$ cat config.mk
export PLATFORM = ihp-sg13g2
export DESIGN_NAME = systolic_result_drain
export DESIGN_NICKNAME = d
export VERILOG_FILES = /design/src/rtl/systolic_result_drain.sv
export SDC_FILE = /design/constraint.sdc
export NUM_CORES = 1
export LEC_CHECK = 0
export ABC_AREA = 1
export ABC_CLOCK_PERIOD_IN_PS = 1150
export BUFFER_PORTS_ARGS = -buffer_cell sg13g2_buf_4
export CAP_MARGIN = 25
export CORE_MARGIN = 17
export CORE_UTILIZATION = 45
export DETAILED_ROUTE_END_ITERATION = 6
export GPL_TIMING_DRIVEN = 0
export HOLD_SLACK_MARGIN = 0.03
export PLACE_DENSITY = 0.69
export SYNTH_ARGS = -nofsm -noshare
export SYNTH_HDL_FRONTEND = slang
export SYNTH_SLANG_ARGS = --single-unit
$ cat constraint.sdc
create_clock -name clk -period 1.15 [get_ports clk]
set_clock_uncertainty 0.1 [all_clocks]
set_input_delay 0 -clock clk [delete_from_list [all_inputs] [get_ports clk]]
set_output_delay 0 -clock clk [all_outputs]
set_load 0.05 [all_outputs]
$ cat src/rtl/systolic_result_drain.sv
// systolic_result_drain
// Captures the systolic array's flat result bus when calc_done_flag rises and
// streams the captured matrix out one row per beat over a valid/ready handshake,
// so the array can begin its next tile while the previous results drain.
//
// Ports:
//   clk            - single clock, rising-edge active
//   reset          - asynchronous, active-low reset
//   calc_done_flag - level from the array; a rising edge marks in_c as final
//   in_c           - result bus, element (r,c) at bit offset (r*ARR_WIDTH+c)*WIDTH
//   out_row        - current row, column c at bit offset c*WIDTH
//   out_row_idx    - index of the row presented on out_row
//   out_valid      - out_row holds a valid row
//   out_ready      - downstream accepts the beat
//   out_last       - asserted with out_valid on the final row
//   busy           - a drain is in progress
//   overrun        - sticky; a new result arrived mid-drain and was dropped
module systolic_result_drain #(
    parameter int unsigned WIDTH      = 16,
    parameter int unsigned ARR_HEIGHT = 4,
    parameter int unsigned ARR_WIDTH  = 4
) (
    input  logic                                       clk,
    input  logic                                       reset,
    input  logic                                       calc_done_flag,
    input  logic [ARR_HEIGHT*ARR_WIDTH*WIDTH-1:0]      in_c,
    output logic [ARR_WIDTH*WIDTH-1:0]                 out_row,
    output logic [((ARR_HEIGHT > 1) ? $clog2(ARR_HEIGHT) : 1)-1:0] out_row_idx,
    output logic                                       out_valid,
    input  logic                                       out_ready,
    output logic                                       out_last,
    output logic                                       busy,
    output logic                                       overrun
);

    localparam int unsigned ROW_W    = ARR_WIDTH * WIDTH;
    localparam int unsigned SNAP_W   = ARR_HEIGHT * ROW_W;
    localparam int unsigned IDX_W    = (ARR_HEIGHT > 1) ? $clog2(ARR_HEIGHT) : 1;
    localparam logic [IDX_W-1:0] LAST_IDX = IDX_W'(ARR_HEIGHT - 1);

    typedef enum logic [0:0] {
        IDLE  = 1'b0,
        DRAIN = 1'b1
    } state_t;

    state_t               state_q,     state_d;
    logic [SNAP_W-1:0]    snap_q,      snap_d;
    logic [IDX_W-1:0]     row_idx_q,   row_idx_d;
    logic                 out_valid_q, out_valid_d;
    logic                 out_last_q,  out_last_d;
    logic                 busy_q,      busy_d;
    logic                 overrun_q,   overrun_d;
    logic                 done_q,      done_d;

    logic rise;
    logic xfer;
    logic final_xfer;

    assign rise       = calc_done_flag & ~done_q;
    assign xfer       = out_valid_q & out_ready;
    assign final_xfer = xfer & (row_idx_q == LAST_IDX);

    // Next-state, snapshot capture and registered-output computation
    always_comb begin
        state_d   = state_q;
        snap_d    = snap_q;
        row_idx_d = row_idx_q;
        overrun_d = overrun_q;
        done_d    = calc_done_flag;

        case (state_q)
            IDLE: begin
                if (rise) begin
                    state_d   = DRAIN;
                    snap_d    = in_c;
                    row_idx_d = '0;
                end
            end
            DRAIN: begin
                if (final_xfer) begin
                    // A rise coinciding with the last accepted row chains
                    // straight into the next drain without a bubble.
                    if (rise) begin
                        snap_d    = in_c;
                        row_idx_d = '0;
                    end else begin
                        state_d   = IDLE;
                        row_idx_d = '0;
                    end
                end else begin
                    if (xfer) begin
                        row_idx_d = row_idx_q + IDX_W'(1);
                    end
                    // New result while the snapshot is still in use is dropped
                    if (rise) begin
                        overrun_d = 1'b1;
                    end
                end
            end
            default: begin
                state_d   = IDLE;
                row_idx_d = '0;
            end
        endcase

        out_valid_d = (state_d == DRAIN);
        busy_d      = (state_d == DRAIN);
        out_last_d  = (state_d == DRAIN) && (row_idx_d == LAST_IDX);
    end

    // State and output registers
    always_ff @(posedge clk or negedge reset) begin
        if (!reset) begin
            state_q     <= IDLE;
            snap_q      <= '0;
            row_idx_q   <= '0;
            out_valid_q <= 1'b0;
            out_last_q  <= 1'b0;
            busy_q      <= 1'b0;
            overrun_q   <= 1'b0;
            done_q      <= 1'b0;
        end else begin
            state_q     <= state_d;
            snap_q      <= snap_d;
            row_idx_q   <= row_idx_d;
            out_valid_q <= out_valid_d;
            out_last_q  <= out_last_d;
            busy_q      <= busy_d;
            overrun_q   <= overrun_d;
            done_q      <= done_d;
        end
    end

    // Row select from the registered snapshot by the registered row index
    always_comb begin
        out_row = '0;
        for (int r = 0; r < int'(ARR_HEIGHT); r++) begin
            if (row_idx_q == IDX_W'(r)) begin
                out_row = snap_q[r*ROW_W +: ROW_W];
            end
        end
    end

    assign out_row_idx = row_idx_q;
    assign out_valid   = out_valid_q;
    assign out_last    = out_last_q;
    assign busy        = busy_q;
    assign overrun     = overrun_q;

endmodule

==> impl_metrics.tcl, run 1 <==
set metrics [dict create \
    multi_input_area_sq_um 9850 \
    yosys_warnings 1 \
    cp-start-kind "register" \
    setup_viol 322 \
    peakVddDrop_v 0.0251 \
    critical_path_required_ps 1240 \
    grt_max_degree 9 \
    first_global_vias 14100 \
    antenna_found_initial 0 \
    start_util 0.456 \
    most-common-layout-cells "488 x nand2_2, 287 x buf_4, 260 x dfrbpq_1, 260 x dlygate4sd3_1, 258 x nand3_1" \
    powerDensity_nw_per_um2 1310 \
    die_w_um 263 \
    grt_pass1_wl_um 118000 \
    ys_ff_latch 262 \
    final_net_count 2493 \
    gp_routability_congestion 0.584 \
    via_count 14200 \
    routed_wl_um 86100 \
    dr_wl_metal4_um 5410 \
    drc_errors 0 \
    core_sq_um 51800 \
    min_path_type "in -> async" \
    synth_cell_types 15 \
    highest_layer "Metal5" \
    ant_nets 0 \
    n_tap_cell 0 \
    port_buffers 329 \
    grt_util_all_layers 0.152 \
    metal3RoutedLength_um 35700 \
    drt_iter0_drc 1126 \
    setup_ws_ps -270 \
    arrival_ps 1510 \
    synth_compound_area_frac 0.0595 \
    avgRoutedWirePerCell_um 38.4 \
    first_pass_iters 5 \
    hold_ws_ps 52.7 \
    ys_seq_area_frac 0.543 \
    ios 330 \
    tightest_slew_ps 283 \
    antenna_cells 0 \
    die_h_um 263 \
    slew_headroom 0.887 \
    yosys-top-cells-area "dfrbpq_1 54%, nand2_1 12%, nand3_1 9.9%" \
    cts_sinks 262 \
    clockBufferDepth 3 \
    synthDominantCellAreaShare 0.543 \
    row_count 60 \
    p_leak_nw 1200 \
    drive_gt1_frac 0.515 \
    area_delta_synth_final_pct 81.8 \
    placed_area_sq_um 29800 \
    h-tree-depth 3 \
    muxShareOfSynthArea 0 \
    finalSetupTns_ps -68250 \
    synth_area_per_cell_sq_um 17.3 \
    die_area_sq_um 69300 \
    fmax_mhz 704 \
    regArea_sq_um 12800 \
    clkLatencyLatePin_ps 300 \
    final-hold-violation-count 0 \
    yosysTopAreaCell "dfrbpq_1" \
    power.total_w 0.0563 \
    cts_root_buf "buf_8" \
    synth_comb_area_leader "simple AND/OR/NAND/NOR gates" \
    drv_slew 0 \
    via_per_inst 6.33 \
    status "complete, but fails checks" \
    crit_type "reg -> reg" \
    slowest_delay_ps 230 \
    drv_fanout 0 \
    post-route-period-util 1.23 \
    final_core_util 0.829 \
    syn_nets 1628 \
    grt_overflow 0 \
    maxCapViolCount 0 \
    cts_tree "done" \
    final_common_cell "nand2_2" \
    n_fill_cell 1564 \
    end_kind "register" \
    hpwl_um 55700 \
    design_area_sq_um 43000 \
    synth-xor-area-share 0 \
    cts_buffers 42 \
    syn_area_sq_um 23600 \
    crit_family "buffers and inverters" \
    wl_metal2_um 44800 \
    cts.clk_slew.worst_paths_ps 30 \
    fin_crit_ps 1420 \
    synth_cells 1368 \
    cp_max_fo 8 \
    cpMaxStageDelayCell "dfrbpq_2" \
    path_cells "nand2_2 -> o21ai_1 -> buf_8 -> nand2_2 -> buf_8 -> buf_16 -> buf_8 -> buf_16 -> buf_16 -> buf_16 -> nand2_2 -> nand2_2" \
    violations "negative setup slack" \
    rsz0062_at_grt "true" \
    crit_buf_inv 7 \
    yosys.area_share.simple 0.312 \
]
## logic make-up after synthesis
logic type / Yosys count
flip-flops: 262
buffers and inverters: 125
AO/OA/AOI/OAI: 130
AND/OR/NAND/NOR: 851
## cell usage after synthesis
cell type and number:
buf_16 23, inv_1 9, nor2_1 4, buf_2 55, nand2_2 202, nand3_1 258, nand2_1 384, nor2b_1 2
buf_1 28, o21ai_1 2, dfrbpq_1 262, nand2b_1 1, a22oi_1 128, buf_4 2, buf_8 8
## routing by layer
metal   global-route usage  vias up
Metal1                   -     6580
Metal5                   0        -
Metal3               0.231      675
Metal2               0.384     6913
Metal4              0.0102       10
## per-stage QoR
step,setup slack (ps),instances
floorplan,-29.6,1368
CTS,-276,2205
detailed placement,-1020,1855
finish,-270,2239
global placement,-966,1697
global route,-366,2239
## area by class of cell
type / count / area share
plain buffers: 107 / 0.0631
inverters: 9 / 0.00122
flip-flops and latches: 262 / 0.299
repair buffers: 830 / 0.361
clock inverters: 1 / 0.000169
clock buffers: 49 / 0.0472
multi-input cells: 981 / 0.229
## registers in the layout, indices dropped and copies added (netlist names)
signal       count
snap_q         256
out_row_idx      2
busy             1
done_q           1
out_last         1
overrun          1
## final timing paths
kind                       depth (start not counted)            from  slack (ps)     endpoint
max reg2reg                                       12  out_row_idx[0]        -270  snap_q[113]
min                                                2           reset          50  snap_q[250]
max                                               12  out_row_idx[0]        -270  snap_q[113]
min reg2reg                                        2     snap_q[123]         190  snap_q[123]
max in group asynchronous                          5           reset         170  snap_q[106]
min in group clk                                   2  calc_done_flag         100       done_q
## what timing repair did
| item | in CTS | in global routing |
|---|---|---|
| pin swaps | 69 | 88 |
| hold buffers | 260 | 0 |
| endpoints found under the hold margin | 265 | 0 |
| gates resized for setup | 575 | 287 |
| setup buffers | 43 | 43 |
| setup endpoints to repair | 353 | 321 |
## worst reg2reg max path: stages, from the launching register on
cell and delay, ps:
dfrbpq_2 230, nand2_2 70, o21ai_1 140, buf_8 130, nand2_2 60, buf_8 100
buf_16 90, buf_8 80, buf_16 70, buf_16 70, buf_16 80, nand2_2 40
nand2_2 50
## power breakdown
part,internal [W],total [W],switching (W)
clock network,0.00561,0.00857,0.00296
registers,0.0181,0.0201,0.00204
logic,0.0145,0.0276,0.0131
total,0.0382,0.0563,0.0180
Power figures use the tool's default switching activity.
==> inputs of run 2 (changes only) <==
==> constraint.sdc (replaced) <==
create_clock -name clk -period 1.15 [get_ports clk]
set_clock_uncertainty 0.1 [all_clocks]
set_input_delay 0.2875 -clock clk [delete_from_list [all_inputs] [get_ports clk]]
set_output_delay 0.2875 -clock clk [all_outputs]
set_load 0.05 [all_outputs]
==> run 2 against run 1 <==
Compared with the run above: the flow still finishes with violations (negative setup slack); final cell count down 7.9%; wire length down 7.7%; first-iteration DRC count down 19%; count of clock-buffer cells in the layout unchanged; global-route usage down 1.8 points; critical path depth down 3; combinational power up 6%; utilization down 4.5 points; register-to-register slack worse by 190 ps; setup slack worse by 290 ps; sequential cell count unchanged; power up 2.8%.
==> impl_metrics.tcl, run 2 (synthesized netlist as in run 1, its figures left out) <==
set metrics [dict create \
    status "complete, but fails checks" \
    violations "negative setup slack" \
    cts_sinks 262 \
    place_ws_ps -1090 \
    cts_root_buf "buf_8" \
    first_global_vias 12900 \
    h-tree-depth 3 \
    n_fill_cell 1799 \
    gp_routability_congestion 0.570 \
    cp_max_fo 8 \
    end_kind "output pin" \
    row_count 60 \
    first_pass_iters 4 \
    core_sq_um 51800 \
    crit_buf_inv 6 \
    largest_reg_flops 256 \
    drv_fanout 0 \
    n_tap_cell 0 \
    internal_power_w 0.0399 \
    path_cells "inv_2 -> nor2_2 -> buf_8 -> buf_16 -> buf_16 -> buf_16 -> a22oi_1 -> nand2_2 -> buf_8" \
    grt_pass1_wl_um 105000 \
    cts_buffers 42 \
    critical_path_required_ps 760 \
    share_comb_of_total_power 0.505 \
    grtUsagemetal3 0.220 \
    die_h_um 263 \
    busiest_layer "Metal2" \
    drc_errors 0 \
    slowest_delay_ps 220 \
    fmax_mhz 583 \
    crit_family "buffers and inverters" \
    cp-start-kind "register" \
    maxCapViolCount 0 \
    start_util 0.456 \
    final_common_cell "nand2_2" \
    ios 330 \
    grt_overflow 0 \
    drive_gt1_frac 0.557 \
    drv_slew 0 \
    min_path_type "in -> reg" \
    antenna_cells 0 \
    port_buffers 329 \
    most-common-layout-cells "466 x nand2_2, 282 x buf_4, 259 x dfrbpq_1" \
    final_net_count 2317 \
    setup_ws_ps -564 \
    antenna_found_initial 0 \
    avgRoutedWirePerCell_um 38.5 \
    fin_crit_ps 1710 \
    powerDensity_nw_per_um2 1420 \
    placed_area_sq_um 30400 \
    via_per_inst 6.34 \
    clkLatencyLatePin_ps 310 \
    post-route-period-util 1.49 \
    die_w_um 263 \
    design_area_sq_um 40600 \
    cts.clk_slew.worst_paths_ps 30 \
    grt_use_metal4 0.00615 \
    top_register "snap_q" \
    hpwl_um 55100 \
    finalSetupTns_ps -127610 \
    tightest_slew_ps 275 \
    slew_headroom 0.890 \
    rsz0062_at_grt "true" \
    multi_input_area_sq_um 9760 \
    switching_share 0.311 \
    final-hold-violation-count 0 \
    routed_wl_um 79400 \
    arrival_ps 1330 \
    cts_tree "done" \
    clockBufferDepth 3 \
    metal2_usage 0.323 \
    crit_type "reg -> out" \
    seqPwrFrac 0.347 \
    switching_power_w 0.0180 \
    p_leak_nw 1280 \
    crit_path_frequent_cell "buf_16" \
    die_area_sq_um 69300 \
    regArea_sq_um 12800 \
    ant_nets 0 \
    grt_util_all_layers 0.135 \
    grt_max_degree 9 \
    via_count 13100 \
    area_delta_synth_final_pct 71.9 \
    setup_viol 324 \
    p_clk_frac 0.148 \
    drt_iter0_drc 908 \
    peakVddDrop_v 0.0368 \
    cpMaxStageDelayCell "dfrbpq_2" \
]
[run 2: cell count changes in the layout (fill, tap and decap cells not counted), moves of 7 or more]
cell,change
dlygate4sd3_1,-210
buf_16,+28
nand2_1,+22
nand2_2,-22
buf_1,+16
buf_8,-7
[run 2: path summary, 6_finish.rpt]
path,startpoint,to,slack [ps],cells past startpoint
worst min-delay path,in_c[68],snap_q[68],50,3
worst min register to register,snap_q[142],snap_q[142],180,2
worst max register to register,out_row_idx[0],snap_q[198],-460,15
max in group asynchronous,reset,snap_q[198],20,6
worst max-delay path,out_row_idx[0],out_row[58],-560,9
min in group asynchronous,reset,snap_q[58],320,3
[run 2: per-stage QoR]
stage	std cells	total power [W]	util	hold slack [ps]
finish	2063	0.0579	0.784	47.6
global route	2063	0.0596	0.784	23.9
CTS	1973	0.0532	0.706	30.3
detailed placement	1855	0.0378	0.587	177
global placement	1697	0.0367	0.565	174
floorplan	1368	0.0306	-	165
[run 2: power groups by stage]
stage	sequential, W	combinational [W]	clock [W]
finish	0.0201	0.0292	0.00857
global route	0.0203	0.0304	0.00886
floorplan	0.0196	0.0110	0
detailed placement	0.0200	0.0178	0
global placement	0.0200	0.0167	0
CTS	0.0199	0.0248	0.00849
[run 2: area by class of cell]
cell class	count	share of cell area
inverters	9	0.00129
repair buffers	656	0.318
plain buffers	105	0.0741
flip-flops and latches	262	0.316
clock inverters	1	0.000179
multi-input cells	981	0.240
clock buffers	49	0.0499
[run 2: layer usage]
metal   up-vias  wire, um
Metal5        -       197
Metal4       11      3680
Metal3      457     34100
Metal2     6384     41500
Metal1     6226         -
[run 2: worst min-delay path, stage by stage]
cell and delay [ps]:
buf_4 60, nand3_1 40, nand2_2 40
[run 2: timing repair]
action / CTS / global route
setup buffers: 39 / 89
hold buffers: 31 / 19
resized for setup: 381 / 419
pin swaps: 98 / 98
endpoints found under the hold margin: 31 / 19
setup endpoints to repair: 452 / 399
==> inputs of run 3 (changes only) <==
- CTS_BUF_LIST: not set -> sg13g2_buf_2
==> run 3 against run 2 <==
Compared with the run above: the flow finishes with violations (max-fanout violations, negative setup slack); final cell count grew 10%; count of clock-buffer cells in the layout grew 32; sequential power is essentially flat; non-clock buffer count grew 137; register-to-register slack gained 90 ps; sequential cell count is the same; worst hold slack gained 22 ps; design area shrank 1.6%; largest power group unchanged; sequential share of layout area grew 0.52 points; highest routed layer unchanged.
==> impl_metrics.tcl, run 3 (synthesized netlist as in run 1, its figures left out) <==
set metrics [dict create \
    status "complete, but fails checks" \
    violations "max-fanout violations, negative setup slack" \
    min_path_type "in -> reg" \
    grt_max_degree 17 \
    cts_hold_buf 258 \
    antenna_found_initial 1 \
    clkLatencyLatePin_ps 490 \
    peakVddDrop_v 0.0519 \
    crit_type "reg -> out" \
    antenna_cells 0 \
    top_register "snap_q" \
    maxCapViolCount 0 \
    die_area_sq_um 69300 \
    min-delay-start "calc_done_flag" \
    via_count 13900 \
    cts_root_buf "buf_2" \
    n_fill_cell 1931 \
    avgRoutedWirePerCell_um 35.3 \
    slew_headroom 0.895 \
    final-hold-violation-count 0 \
    share_comb_of_total_power 0.523 \
    cp_max_fo 8 \
    multi_input_area_sq_um 9360 \
    area_delta_synth_final_pct 69.1 \
    end_kind "output pin" \
    ios 330 \
    worstReg2RegEnd "snap_q[41]" \
    largest_reg_flops 256 \
    arrival_ps 1490 \
    cts.clk_slew.worst_paths_ps 70 \
    drive_gt1_frac 0.446 \
    internal_power_w 0.0334 \
    h-tree-depth 4 \
    gp_routability_congestion 0.570 \
    powerDensity_nw_per_um2 1260 \
    die_h_um 263 \
    first_pass_iters 5 \
    r2r_start "out_row_idx[0]" \
    first_global_vias 14200 \
    regArea_sq_um 12800 \
    switching_power_w 0.0168 \
    drv_slew 0 \
    via_per_inst 6.11 \
    critical_path_required_ps 760 \
    place_ws_ps -1090 \
    clockBufferDepth 3 \
    tightest_slew_ps 262 \
    min_to "busy" \
    reg2reg_setup_slack_ps -370 \
    row_count 60 \
    drt_iter0_drc 976 \
    fmax_mhz 533 \
    rr_worst_depth 14 \
    cts_tree "done" \
    final_net_count 2491 \
    rsz0062_at_grt "true" \
    switching_share 0.334 \
    setup_viol 360 \
    cts_buffers 79 \
    p_leak_nw 1260 \
    core_sq_um 51800 \
    final_core_util 0.771 \
    dp.cells 1855 \
    most-common-layout-cells "354 x nand2_2, 284 x buf_4, 260 x dfrbpq_1" \
    cts_sinks 262 \
    seqPwrFrac 0.396 \
    hpwl_um 55100 \
    grt_util_all_layers 0.147 \
    routed_wl_um 80100 \
    grt_overflow 0 \
    final_common_cell "nand2_2" \
    setup_ws_ps -727 \
    drc_errors 0 \
    drv_fanout 1 \
    die_w_um 263 \
    cp-start-kind "register" \
    power.total_w 0.0502 \
    grt_pass1_wl_um 114000 \
    n_tap_cell 0 \
    fin_crit_ps 1880 \
    start_util 0.456 \
    ant_nets 0 \
    fin_cells 2271 \
    post-route-period-util 1.63 \
    port_buffers 329 \
    p_clk_frac 0.080 \
    hold_depth 6 \
]
-- run 3: changes by cell type in the layout (fill, tap and decap cells not counted), sizes merged --
cell	change
dlygate4sd3	+208
inv	+39
buf	-39
-- run 3: worst max-delay path: stages, from the launching register on --
cell	delay (ps)
dfrbpq_2	250
buf_8	90
nor2b_2	40
buf_8	110
buf_8	90
buf_16	80
a22oi_1	130
nand2_2	100
buf_8	110
-- run 3: worst max-delay path by stage --
stage / startpoint / end / slack [ps] / cells past startpoint
after floorplan: out_row_idx[1] / out_row[0] / -50 / 5
after global placement: reset / snap_q[123] / -1300 / 1
after detailed placement: out_ready / snap_q[149] / -1090 / 12
after CTS: out_row_idx[0] / out_row[36] / -750 / 9
after global routing: out_row_idx[0] / out_row[36] / -870 / 8
final: out_row_idx[0] / out_row[40] / -730 / 8
-- run 3: through the flow --
step                hold WS, ps  cell area, sq um  TNS [ps]
finish                     69.4             40000   -119260
global route               16.7             40000   -142480
CTS                        53.1             38500    -98690
detailed placement          177             30400   -346260
global placement            174             29300   -360290
floorplan                   165             24500    -11940
-- run 3: metal layers --
metal | vias to the layer above | wire length, um | GRT usage | part of all wire
Metal2 | 6719 | 41800 | 0.368 | 0.52
Metal1 | 6594 | - | - | -
Metal5 | - | 44 | 0 | 0.00055
Metal4 | 8 | 4220 | 0.00665 | 0.053
Metal3 | 552 | 34100 | 0.227 | 0.43
-- run 3: what timing repair did --
action,in CTS,in global routing
gates resized for setup,347,178
endpoints found under the setup margin,353,356
setup buffers,26,54
pin swaps,80,77
hold endpoints to repair,260,2
-- run 3: power by group through the flow --
| stage | registers (W) | clock network [W] | logic, W |
|---|---|---|---|
| global route | 0.0201 | 0.00443 | 0.0275 |
| CTS | 0.0198 | 0.00392 | 0.0238 |
| global placement | 0.0200 | 0 | 0.0167 |
| floorplan | 0.0196 | 0 | 0.0110 |
| detailed placement | 0.0200 | 0 | 0.0178 |
| finish | 0.0199 | 0.00404 | 0.0263 |
-- run 3: cell type report --
class / count / share of cell area
Clock buffer: 81 / 0.0184
Timing Repair Buffer: 785 / 0.344
Inverter: 9 / 0.00132
Multi-Input combinational cell: 981 / 0.234
Clock inverter: 40 / 0.00563
Sequential cell: 262 / 0.321
Buffer: 113 / 0.0755
